This run uses the ASAP7 PDK with modified .lib files. The gates' delay, capacitance and power values were changed, so the results differ from those of the original ASAP7. The other PDK files (.lef, .gds, wire RC) are unchanged.

File: src/rtl/lossy_fifo_reader.sv
// Overwrite-on-full FIFO with a registered pop output and a saturating drop counter.
// A write into a full buffer advances both pointers, so the oldest word is discarded.
module lossy_fifo_reader #(
   parameter int DATA_WIDTH = 8,
   parameter int DEPTH      = 4,
   parameter int DROP_CNT_W = 16
) (
   input  logic                       clk,
   input  logic                       reset,
   input  logic [DATA_WIDTH-1:0]      din,
   input  logic                       wr,
   input  logic                       rd,
   output logic [DATA_WIDTH-1:0]      dout,
   output logic                       dout_valid,
   output logic                       full,
   output logic                       empty,
   output logic [$clog2(DEPTH+1)-1:0] count,
   output logic                       dropped,
   output logic [DROP_CNT_W-1:0]      drop_count
);

   localparam int PW = $clog2(DEPTH);
   localparam int CW = $clog2(DEPTH+1);

   logic [DATA_WIDTH-1:0] mem_q [DEPTH];
   logic [PW-1:0]         wrPtr_q, wrPtr_d;
   logic [PW-1:0]         rdPtr_q, rdPtr_d;
   logic [CW-1:0]         count_q, count_d;
   logic                  full_q, full_d;
   logic                  empty_q, empty_d;
   logic [DATA_WIDTH-1:0] dout_q, dout_d;
   logic                  doutValid_q, doutValid_d;
   logic                  dropped_q, dropped_d;
   logic [DROP_CNT_W-1:0] dropCount_q, dropCount_d;
   logic                  popOk;

   assign popOk = rd && !empty_q;

   always_comb begin
      wrPtr_d     = wrPtr_q;
      rdPtr_d     = rdPtr_q;
      count_d     = count_q;
      dout_d      = dout_q;
      doutValid_d = 1'b0;
      dropped_d   = 1'b0;
      dropCount_d = dropCount_q;

      if (wr) begin
         wrPtr_d = wrPtr_q + PW'(1);
      end

      if (popOk) begin
         dout_d      = mem_q[rdPtr_q];
         doutValid_d = 1'b1;
         rdPtr_d     = rdPtr_q + PW'(1);
      end

      // A simultaneous write and pop leaves occupancy unchanged, even when full.
      if (wr && !popOk) begin
         if (full_q) begin
            rdPtr_d   = rdPtr_q + PW'(1);
            dropped_d = 1'b1;
            if (dropCount_q != '1) begin
               dropCount_d = dropCount_q + DROP_CNT_W'(1);
            end
         end else begin
            count_d = count_q + CW'(1);
         end
      end else if (!wr && popOk) begin
         count_d = count_q - CW'(1);
      end

      full_d  = (count_d == CW'(DEPTH));
      empty_d = (count_d == '0);
   end

   always_ff @(posedge clk or posedge reset) begin
      if (reset) begin
         for (int i = 0; i < DEPTH; i++) begin
            mem_q[i] <= '0;
         end
         wrPtr_q     <= '0;
         rdPtr_q     <= '0;
         count_q     <= '0;
         full_q      <= 1'b0;
         empty_q     <= 1'b1;
         dout_q      <= '0;
         doutValid_q <= 1'b0;
         dropped_q   <= 1'b0;
         dropCount_q <= '0;
      end else begin
         if (wr) begin
            mem_q[wrPtr_q] <= din;
         end
         wrPtr_q     <= wrPtr_d;
         rdPtr_q     <= rdPtr_d;
         count_q     <= count_d;
         full_q      <= full_d;
         empty_q     <= empty_d;
         dout_q      <= dout_d;
         doutValid_q <= doutValid_d;
         dropped_q   <= dropped_d;
         dropCount_q <= dropCount_d;
      end
   end

   assign dout       = dout_q;
   assign dout_valid = doutValid_q;
   assign full       = full_q;
   assign empty      = empty_q;
   assign count      = count_q;
   assign dropped    = dropped_q;
   assign drop_count = dropCount_q;

endmodule

File: config.mk
export PLATFORM = asap7
export DESIGN_NAME = lossy_fifo_reader
export DESIGN_NICKNAME = d
export VERILOG_FILES = /design/src/rtl/lossy_fifo_reader.sv
export SDC_FILE = /design/constraint.sdc
export NUM_CORES = 1
export LEC_CHECK = 0
export ABC_AREA = 1
export BUFFER_PORTS_ARGS = -buffer_cell BUFx4_ASAP7_75t_R
export CORE_UTILIZATION = 59
export CORNER = TC
export DETAILED_ROUTE_END_ITERATION = 16
export PLACE_DENSITY = 0.8
export SYNTH_ARGS = -nofsm -noshare
export SYNTH_HDL_FRONTEND = slang
export SYNTH_SLANG_ARGS = --single-unit
export TC_NLDM_LIB_FILES = /design/modified/asap7sc7p5t_AO_RVT_TT_nldm_211120.lib /design/modified/asap7sc7p5t_INVBUF_RVT_TT_nldm_220122.lib /design/modified/asap7sc7p5t_OA_RVT_TT_nldm_211120.lib /design/modified/asap7sc7p5t_SIMPLE_RVT_TT_nldm_211120.lib /design/modified/asap7sc7p5t_SEQ_RVT_TT_nldm_220123.lib
File: constraint.sdc
# times in ps, capacitances in fF
create_clock -name clk -period 480 [get_ports clk]
set_input_delay 72 -clock clk [delete_from_list [all_inputs] [get_ports clk]]
set_output_delay 72 -clock clk [all_outputs]
set_load 1 [all_outputs]
File: asap7_excerpts/config.mk
# Excerpt of asap7/config.mk
# The design's config.mk overrides what is set with ?=.
export DONT_USE_CELLS          = *x1p*_ASAP7* *xp*_ASAP7*
export DONT_USE_CELLS          += SDF* ICG*
export IO_PLACER_H             ?= M4
export IO_PLACER_V             ?= M5
export PLACE_DENSITY ?= 0.60
export MIN_ROUTING_LAYER       ?= M2
export MIN_CLK_ROUTING_LAYER   ?= M4
export MAX_ROUTING_LAYER       ?= M7
File: asap7_excerpts/tech.lef
# Excerpt of asap7/lef/asap7_tech_1x_201209.lef
LAYER M2
  TYPE ROUTING ;
  DIRECTION HORIZONTAL ;
  WIDTH 0.018 ;
  PITCH 0.045 0.036 ;
END M2
LAYER M3
  TYPE ROUTING ;
  DIRECTION VERTICAL ;
  PITCH 0.036 ;
  WIDTH 0.018 ;
END M3
LAYER M4
  TYPE ROUTING ;
  DIRECTION HORIZONTAL ;
  PITCH 0.048 ;
  WIDTH 0.024 ;
END M4
LAYER M5
  TYPE ROUTING ;
  DIRECTION VERTICAL ;
  PITCH 0.048 ;
  WIDTH 0.024 ;
END M5
LAYER M6
  TYPE ROUTING ;
  DIRECTION HORIZONTAL ;
  PITCH 0.064 ;
  WIDTH 0.032 ;
END M6
LAYER M7
  TYPE ROUTING ;
  DIRECTION VERTICAL ;
  PITCH 0.064 ;
  WIDTH 0.032 ;
  TYPE ROUTING ;
  DIRECTION VERTICAL ;
END M7
# Excerpt of asap7/lef/asap7sc7p5t_28_R_1x_220121a.lef
SITE asap7sc7p5t
  CLASS CORE ;
  SIZE 0.054 BY 0.270 ;
END asap7sc7p5t
File: asap7_excerpts/setRC.tcl
# Excerpt of asap7/setRC.tcl
# kohm/um and fF/um, for estimates until the routed wires are extracted.
set_layer_rc -layer M2 -resistance 4.62311E-02 -capacitance 1.84542E-01
set_layer_rc -layer M3 -resistance 3.63251E-02 -capacitance 1.53955E-01
set_layer_rc -layer M4 -resistance 2.03083E-02 -capacitance 1.89434E-01
set_layer_rc -layer M5 -resistance 1.93005E-02 -capacitance 1.71593E-01
set_layer_rc -layer M6 -resistance 1.18619E-02 -capacitance 1.76146E-01
set_layer_rc -layer M7 -resistance 1.25311E-02 -capacitance 1.47030E-01
set_wire_rc -signal -resistance 3.23151E-02 -capacitance 1.73323E-01
set_wire_rc -clock -resistance 5.13971E-02 -capacitance 1.44549E-01
File: asap7_excerpts/modified/cells.lib
/* Modified .lib (not the original ASAP7 values) */
/* Excerpt of the modified library that the flow read. Cells: for some kinds of gate, the type with
   the most total area after synthesis of run 1. Some cells of the worst setup path after synthesis
   of run 1 are included. Delay tables are given for some arcs of that path, cut to the rows and
   columns near its slews and loads. Where several tables fit an arc's edges, the slowest sets its
   delay; tables that set no delay on this path are left out. Further tables are examples, with
   their first few index points only. Units and nominal conditions, the same in each file, are given
   once. Everything else is left out. */
/* /design/modified/asap7sc7p5t_AO_RVT_TT_nldm_211120.lib (modified) */
library (asap7sc7p5t_AO_RVT_TT_nldm_211120) {
  delay_model : table_lookup;
  capacitive_load_unit (1,ff);
  leakage_power_unit : "1pW";
  time_unit : "1ps";
  voltage_unit : "1V";
  nom_voltage : 0.7;
  lu_table_template (delay_template_7x7_x1) {
    variable_1 : input_net_transition;
    variable_2 : total_output_net_capacitance;
  }
  power_lut_template (power_template_7x7_x1) {
    variable_1 : input_transition_time;
    variable_2 : total_output_net_capacitance;
  }
  cell (AO21x1_ASAP7_75t_R) {
    area : 0.08748;
    leakage_power () {
      value : 135.893;
    }
    pin (Y) {
      direction : output;
      function : "(A1 * A2) + (B)";
      max_capacitance : 46.08;
      timing () {
        related_pin : "A1";
        timing_sense : positive_unate;
        timing_type : combinational;
        cell_rise (delay_template_7x7_x1) {
          index_1 ("5, 10, 20");
          index_2 ("0.72, 1.44");
          values ( \
            "21.2039, 25.3657", \
            "22.6128, 26.7726", \
            "25.2009, 29.3651" \
          );
        }
      }
      internal_power () {
        related_pin : "B";
        when : "(!A1 * !A2)";
        rise_power (power_template_7x7_x1) {
          index_1 ("5, 10, 20");
          index_2 ("0.72, 1.44");
          values ( \
            "0.0970291, 0.100921", \
            "0.0930355, 0.0967075", \
            "0.0891226, 0.0922173" \
          );
        }
      }
    }
    pin (A1) {
      direction : input;
      capacitance : 0.594947;
    }
    pin (A2) {
      direction : input;
      capacitance : 0.609921;
    }
    pin (B) {
      direction : input;
      capacitance : 0.610689;
    }
  }
}
/* /design/modified/asap7sc7p5t_INVBUF_RVT_TT_nldm_220122.lib (modified) */
library (asap7sc7p5t_INVBUF_RVT_TT_nldm_211120) {
  lu_table_template (delay_template_7x7_x1) {
    variable_1 : input_net_transition;
    variable_2 : total_output_net_capacitance;
  }
  cell (BUFx2_ASAP7_75t_R) {
    area : 0.0729;
    leakage_power () {
      value : 87.3126;
    }
    pin (Y) {
      direction : output;
      function : "A";
      max_capacitance : 92.16;
    }
    pin (A) {
      direction : input;
      capacitance : 0.603735;
    }
  }
  cell (BUFx6f_ASAP7_75t_R) {
    area : 0.1458;
    pin (Y) {
      direction : output;
      function : "A";
      max_capacitance : 184.32;
      timing () {
        related_pin : "A";
        timing_sense : positive_unate;
        timing_type : combinational;
        cell_fall (delay_template_7x7_x1) {
          index_1 ("5, 10, 20");
          index_2 ("2.88, 5.76");
          values ( \
            "13.3189, 15.2076", \
            "14.8561, 16.7464", \
            "17.8587, 19.7223" \
          );
        }
      }
    }
    pin (A) {
      direction : input;
      capacitance : 1.35924;
    }
  }
  cell (INVx1_ASAP7_75t_R) {
    area : 0.04374;
    leakage_power () {
      value : 45.0197;
    }
    pin (Y) {
      direction : output;
      function : "!A";
      max_capacitance : 46.08;
    }
    pin (A) {
      direction : input;
      capacitance : 0.799707;
    }
  }
  cell (INVx2_ASAP7_75t_R) {
    area : 0.05832;
    pin (Y) {
      direction : output;
      function : "!A";
      max_capacitance : 92.16;
      timing () {
        related_pin : "A";
        timing_sense : negative_unate;
        timing_type : combinational;
        cell_fall (delay_template_7x7_x1) {
          index_1 ("10, 20, 40");
          index_2 ("5.76, 11.52, 23.04");
          values ( \
            "16.9758, 27.9442, 49.741", \
            "21.1848, 32.092, 53.9864", \
            "28.3509, 40.6728, 62.4691" \
          );
        }
      }
    }
    pin (A) {
      direction : input;
      capacitance : 1.53872;
    }
  }
}
/* /design/modified/asap7sc7p5t_OA_RVT_TT_nldm_211120.lib (modified) */
library (asap7sc7p5t_OA_RVT_TT_nldm_211120) {
  lu_table_template (delay_template_7x7_x1) {
    variable_1 : input_net_transition;
    variable_2 : total_output_net_capacitance;
  }
  cell (OA21x2_ASAP7_75t_R) {
    area : 0.10206;
    leakage_power () {
      value : 131.588;
    }
    pin (Y) {
      direction : output;
      function : "(A1 * B) + (A2 * B)";
      max_capacitance : 92.16;
      timing () {
        related_pin : "B";
        timing_sense : positive_unate;
        timing_type : combinational;
        when : "(A1 * !A2)";
        cell_rise (delay_template_7x7_x1) {
          index_1 ("10, 20, 40");
          index_2 ("1.44, 2.88, 5.76");
          values ( \
            "15.1428, 17.5689, 21.7883", \
            "16.6534, 19.0756, 23.2874", \
            "19.3348, 21.7865, 26.0352" \
          );
        }
      }
    }
    pin (A1) {
      direction : input;
      capacitance : 0.643433;
    }
    pin (A2) {
      direction : input;
      capacitance : 0.678474;
    }
    pin (B) {
      direction : input;
      capacitance : 0.664279;
    }
  }
}
/* /design/modified/asap7sc7p5t_SIMPLE_RVT_TT_nldm_211120.lib (modified) */
library (asap7sc7p5t_SIMPLE_RVT_TT_nldm_211120) {
  lu_table_template (delay_template_7x7_x1) {
    variable_1 : input_net_transition;
    variable_2 : total_output_net_capacitance;
  }
  power_lut_template (power_template_7x7_x1) {
    variable_1 : input_transition_time;
    variable_2 : total_output_net_capacitance;
  }
  cell (AND3x1_ASAP7_75t_R) {
    area : 0.08748;
    leakage_power () {
      value : 80.608;
    }
    pin (Y) {
      direction : output;
      function : "(A * B * C)";
      max_capacitance : 46.08;
      timing () {
        related_pin : "A";
        timing_sense : positive_unate;
        timing_type : combinational;
        cell_rise (delay_template_7x7_x1) {
          index_1 ("5, 10");
          index_2 ("0.72, 1.44, 2.88");
          values ( \
            "24.7506, 29.0247, 36.3342", \
            "26.2149, 30.5424, 37.768" \
          );
        }
      }
    }
    pin (A) {
      direction : input;
      capacitance : 0.613345;
    }
    pin (B) {
      direction : input;
      capacitance : 0.575136;
    }
    pin (C) {
      direction : input;
      capacitance : 0.574382;
    }
  }
  cell (NAND2x1_ASAP7_75t_R) {
    area : 0.08748;
    leakage_power () {
      value : 88.4984;
    }
    pin (Y) {
      direction : output;
      function : "(!A) + (!B)";
      max_capacitance : 46.08;
      timing () {
        related_pin : "B";
        timing_sense : negative_unate;
        timing_type : combinational;
        cell_rise (delay_template_7x7_x1) {
          index_1 ("40, 80, 160");
          index_2 ("0.72, 1.44");
          values ( \
            "17.7759, 22.5123", \
            "24.1527, 30.6965", \
            "33.4962, 42.2914" \
          );
        }
      }
      internal_power () {
        related_pin : "B";
        rise_power (power_template_7x7_x1) {
          index_1 ("5, 10");
          index_2 ("0.72, 1.44, 2.88");
          values ( \
            "0.224918, 0.233865, 0.241112", \
            "0.21607, 0.22308, 0.231188" \
          );
        }
      }
    }
    pin (A) {
      direction : input;
      capacitance : 1.26743;
    }
    pin (B) {
      direction : input;
      capacitance : 1.26762;
    }
  }
  cell (NOR2x1_ASAP7_75t_R) {
    area : 0.08748;
    leakage_power () {
      value : 102.578;
    }
    pin (Y) {
      direction : output;
      function : "(!A * !B)";
      max_capacitance : 46.08;
    }
    pin (A) {
      direction : input;
      capacitance : 0.941278;
    }
    pin (B) {
      direction : input;
      capacitance : 0.956149;
    }
  }
  cell (NOR2x2_ASAP7_75t_R) {
    area : 0.1458;
    pin (Y) {
      direction : output;
      function : "(!A * !B)";
      max_capacitance : 92.16;
      timing () {
        related_pin : "A";
        timing_sense : negative_unate;
        timing_type : combinational;
        cell_rise (delay_template_7x7_x1) {
          index_1 ("20, 40, 80");
          index_2 ("2.88, 5.76, 11.52, 23.04");
          values ( \
            "18.3803, 24.7724, 37.3472, 62.3463", \
            "22.6254, 30.1871, 43.2585, 68.276", \
            "28.5612, 38.0221, 53.6118, 80.2637" \
          );
        }
      }
    }
    pin (A) {
      direction : input;
      capacitance : 1.81494;
    }
    pin (B) {
      direction : input;
      capacitance : 1.92778;
    }
  }
  cell (OR2x2_ASAP7_75t_R) {
    area : 0.08748;
    pin (Y) {
      direction : output;
      function : "(A) + (B)";
      max_capacitance : 92.16;
      timing () {
        related_pin : "A";
        timing_sense : positive_unate;
        timing_type : combinational;
        cell_fall (delay_template_7x7_x1) {
          index_1 ("20, 40");
          index_2 ("1.44, 2.88");
          values ( \
            "25.3605, 28.5464", \
            "29.6827, 32.8954" \
          );
        }
      }
    }
    pin (A) {
      direction : input;
      capacitance : 0.476314;
    }
    pin (B) {
      direction : input;
      capacitance : 0.489518;
    }
  }
  cell (OR3x1_ASAP7_75t_R) {
    area : 0.08748;
    leakage_power () {
      value : 79.0292;
    }
    pin (Y) {
      direction : output;
      function : "(A) + (B) + (C)";
      max_capacitance : 46.08;
    }
    pin (A) {
      direction : input;
      capacitance : 0.556018;
    }
    pin (B) {
      direction : input;
      capacitance : 0.519878;
    }
    pin (C) {
      direction : input;
      capacitance : 0.520147;
    }
  }
  cell (TIEHIx1_ASAP7_75t_R) {
    area : 0.04374;
    leakage_power () {
      value : 0.605015;
    }
    pin (H) {
      direction : output;
      function : "1";
    }
  }
  cell (XOR2x2_ASAP7_75t_R) {
    area : 0.16038;
    leakage_power () {
      value : 260.832;
    }
    pin (Y) {
      direction : output;
      function : "(A * !B) + (!A * B)";
      max_capacitance : 92.16;
      timing () {
        related_pin : "A";
        timing_sense : positive_unate;
        timing_type : combinational;
        when : "!B";
        cell_rise (delay_template_7x7_x1) {
          index_1 ("5, 10");
          index_2 ("1.44, 2.88, 5.76");
          values ( \
            "23.9652, 28.0296, 34.9953", \
            "25.2202, 29.2818, 36.2474" \
          );
        }
      }
    }
    pin (A) {
      direction : input;
      capacitance : 1.13263;
    }
    pin (B) {
      direction : input;
      capacitance : 1.1956;
    }
  }
}
/* /design/modified/asap7sc7p5t_SEQ_RVT_TT_nldm_220123.lib (modified) */
library (asap7sc7p5t_SEQ_RVT_TT_nldm_220123) {
  lu_table_template (delay_template_7x7) {
    variable_1 : input_net_transition;
    variable_2 : total_output_net_capacitance;
  }
  power_lut_template (passive_power_template_7x1) {
    variable_1 : input_transition_time;
  }
  cell (DFFASRHQNx1_ASAP7_75t_R) {
    area : 0.37908;
    leakage_power () {
      value : 268.356;
    }
    pin (QN) {
      direction : output;
      function : "IQN";
      max_capacitance : 46.08;
      timing () {
        related_pin : "CLK";
        timing_sense : non_unate;
        timing_type : rising_edge;
        cell_fall (delay_template_7x7) {
          index_1 ("5, 10");
          index_2 ("2.88, 5.76, 11.52");
          values ( \
            "59.1502, 70.9679, 89.9888", \
            "60.672, 72.4896, 91.5147" \
          );
        }
      }
    }
    pin (CLK) {
      direction : input;
      capacitance : 0.486044;
      internal_power () {
        when : "(!D * !RESETN * !SETN * !QN)";
        rise_power (passive_power_template_7x1) {
          index_1 ("5, 10, 20");
          values ( \
            "0.232302, 0.229774, 0.225528" \
          );
        }
      }
    }
    pin (D) {
      direction : input;
      capacitance : 0.589763;
    }
    pin (RESETN) {
      direction : input;
      capacitance : 0.776779;
    }
    pin (SETN) {
      direction : input;
      capacitance : 1.13342;
    }
    ff (IQN,IQNN) {
      clear : "!SETN";
      clocked_on : "CLK";
      next_state : "!D";
      preset : "!RESETN";
    }
  }
}
The following results are with the modified .lib, not the original.
# Word level (Yosys, flattened, before mapping)
# Index checks and enable logic that the tools add are counted.
[word_totals]
ff_bits = 67
input_bits = 12
out_inout_bits = 31
word_cells = 49
[classes]
addsub = 5
magnitude_cmp = 3
n_eq_ne = 2
mux = 15
bitwise_logic = 2
n_reduce_logical = 9
[ops]
columns = ["cell", "count"]
rows = [
  ["32-bit bitwise mux", 1],
  ["8-bit 2-to-1 mux", 3],
  ["16-bit by 1-bit adder with 16-bit output (second input constant)", 1],
  ["8-bit binary-select mux with 2-bit select", 1],
  ["8-bit demux with 2-bit select", 1],
  ["16-bit != test (second input constant)", 1],
  ["3-bit 2-to-1 mux", 3],
  ["3-bit greater-or-equal comparator (second input constant)", 2],
  ["2-bit 2-to-1 mux", 3],
  ["2-bit inverter with 3-bit output", 2],
  ["2-bit by 1-bit adder with 2-bit output (second input constant)", 2],
  ["1-bit logical AND", 4],
  ["3-bit by 1-bit adder with 3-bit output (second input constant)", 1],
  ["3-bit == test (second input constant)", 1],
  ["1-bit zero test", 3],
  ["3-bit zero test", 1],
  ["3-bit by 1-bit less-than comparator with 1-bit output (second input constant)", 1],
  ["1-bit 2-to-1 mux", 3],
  ["3-bit AND reduction", 1],
  ["3-bit by 1-bit subtractor with 3-bit output (second input constant)", 1],
]

# Longest topological paths before layout
# Gate-level depths: netlist of run 1.
[logic_depth]
depth_word = 6
mapped_depth = 8
mapped_depth_nobuf = 8

# Least setup slack after synthesis of run 1
# OpenSTA, ideal clock, no wires.
[synth_timing]
kind = "reg-to-reg"
startpoint = "reg dropCount_q[0] (netlist: drop_count[0])"
endpoint = "reg dropCount_q[1] (netlist: drop_count[1])"
arrival_ps = 238.7
t_required_ps = 463.9
path_slack_ps = 225.2
path_stages_with_launch = 9
period_less_slack_ps = 254.8
cell_sequence = "DFFASRHQNx1 > NOR2x2 > NAND2x2 > OR2x2 > BUFx6f > OAI21x1 > INVx2 > NAND2x1 > OA21x2"
[synth_via]
elab_chain_len = 2
word_cells_on_any_way = 3
classes_between = "add/sub: 1; eq/ne: 1; reduce/logical: 1"
[synth_rtl]
columns = ["item", "line_no", "source"]
rows = [
  ["start, declared", "34", "logic [DROP_CNT_W-1:0] dropCount_q, dropCount_d;"],
  ["start signal, assigned", "103", "dropCount_q <= dropCount_d;"],
  ["parallel branches: the longest is 2 deep, another holds 16-bit by 1-bit adder with 16-bit output", "-", ""],
]
# Parallel ways; which one is timed is not known.
# A chain may end at the register's enable or synchronous reset.

# Final worst setup path of run 1
[layout_timing]
startpoint = "reg dropCount_q[0] (netlist: drop_count[0])"
endpoint = "reg dropCount_q[0] (netlist: drop_count[0])"
# The elaborated chain is that of the path after synthesis.

# Use of the excerpt's cells after synthesis of run 1
[synth_cell_usage]
columns = ["cell_type", "count", "area_um2"]
rows = [
  ["DFFASRHQNx1", 67, 25.398],
  ["AO21x1", 41, 3.587],
  ["NAND2x1", 41, 3.587],
  ["OA21x2", 31, 3.164],
  ["NOR2x1", 34, 2.974],
  ["XOR2x2", 10, 1.604],
  ["INVx1", 36, 1.575],
  ["BUFx2", 17, 1.239],
  ["OR3x1", 10, 0.875],
  ["INVx2", 7, 0.408],
  ["AND3x1", 4, 0.350],
  ["BUFx6f", 2, 0.292],
  ["NOR2x2", 1, 0.146],
  ["OR2x2", 1, 0.087],
  ["TIEHIx1", 1, 0.044],
  ["other types (9)", 46, 5.745],
  ["all cells", 349, 51.074],
]

# Slew, load and delay along the worst setup path after synthesis of run 1
# OpenSTA, ideal clock, no wires.
[synth_path_start]
kind = "reg-to-reg"
launch_clock_arrival_ps = 0.0
[synth_path_arcs]
columns = ["cell_type", "arc", "edges", "input_slew_ps", "fanout", "load_fF", "arc_delay_ps", "t_out_ps"]
rows = [
  ["DFFASRHQNx1", "CLK->QN", "rise->fall", 0.0, 4, 4.74, 65.3, 65.3],
  ["NOR2x2", "A->Y", "fall->rise", 44.0, 4, 6.03, 31.6, 96.8],
  ["NAND2x2", "A->Y", "rise->fall", 38.7, 7, 4.44, 18.8, 115.7],
  ["OR2x2", "A->Y", "fall->fall", 23.0, 1, 1.36, 25.8, 141.5],
  ["BUFx6f", "A->Y", "fall->fall", 10.3, 4, 4.62, 16.1, 157.6],
  ["OAI21x1", "A1->Y", "fall->rise", 8.4, 4, 4.46, 17.2, 174.7],
  ["INVx2", "A->Y", "rise->fall", 30.1, 7, 8.93, 31.2, 206.0],
  ["NAND2x1", "B->Y", "fall->rise", 40.7, 1, 0.66, 17.5, 223.5],
  ["OA21x2", "B->Y", "rise->rise", 19.8, 1, 0.59, 15.2, 238.7],
]
[synth_path_end]
arrival_ps = 238.7
t_required_ps = 463.9
path_slack_ps = 225.2

The following results are with the modified .lib, not the original.
==> out/metrics.csv, run 1 <==
metric,value,unit
fmax,3465,MHz
static leakage,35.48,nW
H-tree depth,3,
final max-slew violation count,0,
antenna cells,0,
synthesized flop and latch total,67,
most frequent cells in the layout,"DFFASRHQNx1 (67), TIEHIx1 (67), BUFx4 (42)",
min Tclk post-route,288.6,ps
core area,84.77,sq um
Critical path origin,drop_count[0],
Rows,34,
sequential fraction of the synthesis area,49.73,%
DRT Pass-1 Iters,5,
Max VDD drop,2.938,mV
max-cap violations,0,
Post-Place Cells,509,
CP startpoint kind,flip-flop,
final WL,838,um
final hold vios,0,
Comb pwr share,46.6,%
Die ar.,127.8,sq um
"setup slack, reg-to-reg",191,ps
RSZ-0062 raised after global routing,false,
Least-Margin Pin Slew,181.0,ps
synthesized netlist cell count,349,
Sink Count,67,
Post-CTS Setup Bufs,0,
vias in the first global route,3252,
die span in y,11.30,um
Resize count post-CTS,0,
DRT antenna net count,0,
Synth warnings,1,
HP Class,in2async,
non-filler cells in the finished layout,524,
Initial Util,60.25,%
largest net degree at the start of global routing,63,
P&R area growth vs syn,17.58,%
Clock Latency Late Sink,54,ps
Port Buffers,42,
Crit Path Class,reg2reg,
Clock Path Buffers,2,
first-pass GRT wire length,1428,um
clock power share,11.6,%
detailed-route via count,3303,
pwr dens,11710,nW/um^2
CTS tree,built,
Crit path required time,521,ps
wire per inst,1.599,um
Critical Path AT,330,ps
Worst setup EP type,flip-flop,
switching power,0.3024,mW
Final TNS setup,0,ps
sw frac,43.01,%
cell area after synthesis,51.07,sq um
1st-iter DRT viols,41,
Chip Width,11.30,um
"Distinct cells, synth",24,
FF-to-FF Start,drop_count[0],
R2R Path End,drop_count[0],
status,completed,
Seq pwr share,41.8,%
Ports,43,
# DRC,0,
CTS clock-pin slew for the worst setup and hold paths,29,ps
Setup Skew,4.906,ps
total CTS buffers,9,
CTS Hold Buffers Added,0,
CTS root buf,BUFx2,
Slew HR,43.44,%
GPL Wtd Cong,0.5358,
fin crit share,60.12,%
R2R cell count,6,
fraction of layout cells with a size suffix above 1,27.85,%
DPL Wire Length,590.7,um
GRT overflow,0,
"Setup violations, final",0,
Synth Area per Inst,0.1463,sq um
largest fanout on the critical path,21,
gr usage total,8.632,%
vias per cell,6.303,
Power Internal,0.4006,mW
# nets final,464,
==> flip-flops by register name, summed over array words and instances, names as in the netlist <==
register    flops
dout_valid      1
mem_q          32
drop_count     16
rdPtr_q         2
dout            8
count           3
full            1
wrPtr_q         2
dropped         1
empty           1
==> Yosys cell counts, drive strengths merged <==
cell	n	area share [%]
AO21	41	7.0
OA21	31	6.2
AND2	3	0.51
AOI21	8	1.8
OR3	10	1.7
OA22	9	2.6
OAI21	17	3.9
XNOR2	1	0.31
XOR2	10	3.1
OR2	1	0.17
INV	43	3.9
NOR2	35	6.1
BUF	19	3.0
DFFASRHQN	67	50
OA211	1	0.23
OR4	2	0.40
NAND2	43	7.6
NOR3	3	0.94
TIEHI	1	0.086
AND3	4	0.69
==> critical path: stages (launching register included) <==
cell         delay (ps)
DFFASRHQNx1          74
NOR2x2               36
NAND2x2              30
OR2x2                34
OAI21x1              11
BUFx3                34
XOR2x2               47
==> power by group through the flow <==
stage | Clock [mW] | Combinational, mW | Sequential [mW]
after floorplan | 0 | 0.285 | 0.282
after global placement | 0 | 0.323 | 0.298
after detailed placement | 0 | 0.328 | 0.299
after CTS | 0.0821 | 0.329 | 0.294
after global routing | 0.0861 | 0.346 | 0.300
final | 0.0815 | 0.328 | 0.294
==> kinds of logic (layout without fill, tap and decap cells) <==
family	count (synthesis)	in the layout	share of synthesized area, %
other	1	67	0.08564
xor gates and xnor gates	11	11	3.454
and+or+nand+nor	101	101	18.13
buffers and inverters	62	103	6.880
DFF	67	67	49.73
AOI/OAI and AO/OA	107	107	21.72
==> area by class of cell <==
cell class,instances,area [sq um]
Sequential cell,67,25.40
Tap cell,68,1.983
Clock buffer,10,0.7290
Tie cell,67,2.931
Inverter,43,1.997
Fill cell,471,24.71
Timing Repair Buffer,45,4.549
Multi-Input combinational cell,219,22.12
Clock inverter,5,0.3499
==> worst max-delay path by stage <==
| stage | depth (start not counted) | end | slack [ps] |
|---|---|---|---|
| finish | 6 | drop_count[0] | 191 |
| global route | 6 | drop_count[0] | 186 |
| CTS | 6 | drop_count[0] | 196 |
| detailed placement | 6 | rdPtr_q[1] | 189 |
| global placement | 6 | rdPtr_q[1] | 191 |
| floorplan | 1 | empty | 101 |
==> stage by stage <==
stage               hold slack, ps  power (mW)  setup WS, ps  util, %  cell area, sq um
finish                       24.12      0.7031         191.4    70.85             60.06
global route                 21.25      0.7312         185.8    70.85             60.06
detailed placement           52.49      0.6265         189.3    69.57             58.98
global placement             52.14      0.6202         191.4    69.57             58.98
CTS                          22.93      0.7055         195.7    70.85             60.06
floorplan                    49.47      0.5669         101.2        -             53.96
==> metal layers <==
layer / track usage [%] / up-vias / wire length [um]
M7: 0 / - / 0
M6: 0 / 0 / 0
M5: 3.098 / 0 / 30
M4: 2.217 / 32 / 71
M3: 17.89 / 160 / 420
M2: 19.25 / 1848 / 315
M1: - / 1263 / -
Note: power is estimated with default switching activity, not from simulation.
==> run 2: changes to the inputs <==
- CORE_UTILIZATION: 59 -> 53
- PLACE_DENSITY: 0.8 -> 0.76
- clock period: 480 -> 250 ps (I/O delays scaled with it)
The following results are with the modified .lib, not the original.
==> run 2 against run 1 <==
Final cell count increased by 8.8%. Non-clock buffer count increased by 41. Via count increased by 5.4%. Sequential share of layout area decreased by 2.7 points. Global-route usage decreased by 0.30 points. Clock-buffer cell count increased by 3. Largest cell class unchanged. Highest routed layer unchanged.
==> out/metrics.csv, run 2 (same netlist as run 1, synthesis figures left out) <==
metric,value,unit
status,completed,
Clock Latency Late Sink,55,ps
Resize count post-CTS,0,
fin crit share,95.94,%
Rows,36,
"flip-flop count of the largest register, all copies and words added",32,
antenna cells,0,
Crit Path Class,reg2reg,
placed cell areas,61.94,sq um
Worst setup EP type,flip-flop,
P&R area growth vs syn,25.63,%
CTS root buf,BUFx2,
Critical Path AT,283,ps
first-pass GRT wire length,1496,um
Final TNS setup,0,ps
"Setup violations, final",0,
total CTS buffers,9,
Clock Path Buffers,2,
Initial Util,53.76,%
Setup Skew,5.150,ps
# nets final,505,
final WL,889,um
fraction of layout cells with a size suffix above 1,33.94,%
Die ar.,139.6,sq um
vias per cell,6.107,
DRT Pass-1 Iters,3,
most frequent cells in the layout,"DFFASRHQNx1 (67), TIEHIx1 (67), BUFx4 (42)",
largest fanout on the critical path,7,
min Tclk post-route,239.8,ps
GRT overflow,0,
final hold vios,0,
CTS tree,built,
wire per inst,1.560,um
Setup WS pre-CTS,14.75,ps
final worst slack,10.15,ps
CP startpoint kind,flip-flop,
die span in y,11.82,um
total chip power,1.428,mW
DRT antenna net count,0,
detailed-route via count,3481,
# DRC,0,
pwr dens,22250,nW/um^2
fmax,4169,MHz
Final Instance Area,64.17,sq um
vias in the first global route,3386,
RSZ-0062 raised after global routing,false,
CTS clock-pin slew for the worst setup and hold paths,30,ps
H-tree depth,3,
Slew HR,68.44,%
GPL Wtd Cong,0.5426,
Biggest register,mem_q,
Crit path required time,293,ps
gr usage total,8.329,%
1st-iter DRT viols,65,
Chip Width,11.82,um
Sink Count,67,
Port Buffers,42,
largest net degree at the start of global routing,34,
Least-Margin Pin Slew,101.0,ps
final hold slack,8.115,ps
core area,95.00,sq um
Ports,43,
Layout fillers,530,
Max VDD drop,7.241,mV
max-cap violations,0,
DPL Wire Length,651.5,um
final max-slew violation count,0,
static leakage,39.60,nW
HP Class,in2async,
-- run 2: cell types whose count changed in the layout (fill, tap and decap cells not counted), sizes merged --
cell / change
INV: -2
BUF: +44
-- run 2: repair_timing --
item                                    CTS  global route
setup buffers                             0             2
hold buffers                              2             6
endpoints found under the hold margin     2            12
endpoints found under the setup margin    0             1
-- run 2: final timing paths --
check	depth (start not counted)	slack, ps	endpoint	from
setup / recovery	7	10	drop_count[1]	drop_count[4]
hold / removal	2	8	count[1]	reset
setup reg to reg	7	10	drop_count[1]	drop_count[4]
hold reg to reg	1	50	drop_count[14]	drop_count[14]
max in group asynchronous	3	165	dout[4]	reset
min in group clk	3	15	mem_q[4]	din[4]
-- run 2: metal layers --
layer	global-route usage, %	share of wire (%)	up-vias	routed length (um)
M7	0	0	-	0
M6	0	0	0	0
M5	2.952	3.3	0	29
M4	2.704	9.1	33	81
M3	17.50	52	190	458
M2	17.75	36	1912	320
M1	-	-	1346	-
-- run 2: power breakdown --
part           internal, mW  switching (mW)
clock network        0.0638           0.119
registers             0.430           0.110
logic                 0.341           0.363
-- run 2: critical path, cell delays in order, from the launching register on --
cell and delay (ps):
DFFASRHQNx1 64, NOR2x1 28, NAND2x1 19, OR2x2 27, OAI21x1 24, INVx3 31, NAND2x1 18, OA21x2 15
-- run 2: area by class of cell --
| type | instances | area [sq um] | share of cell area, % |
|---|---|---|---|
| clock buffers | 13 | 1.254 | 1.954 |
| clock inverters | 3 | 0.2187 | 0.3408 |
| inverters | 43 | 2.012 | 3.136 |
| multi-input cells | 219 | 22.12 | 34.47 |
| flip-flops and latches | 67 | 25.40 | 39.58 |
| well taps | 72 | 2.100 | 3.272 |
| tie cells | 67 | 2.931 | 4.567 |
| repair buffers | 86 | 8.136 | 12.68 |
-- run 2: per-stage QoR --
step,cells,util (%)
final,570,67.54
after global routing,570,67.54
after CTS,562,66.90
after detailed placement,544,65.19
after global placement,544,65.19
after floorplan,415,-
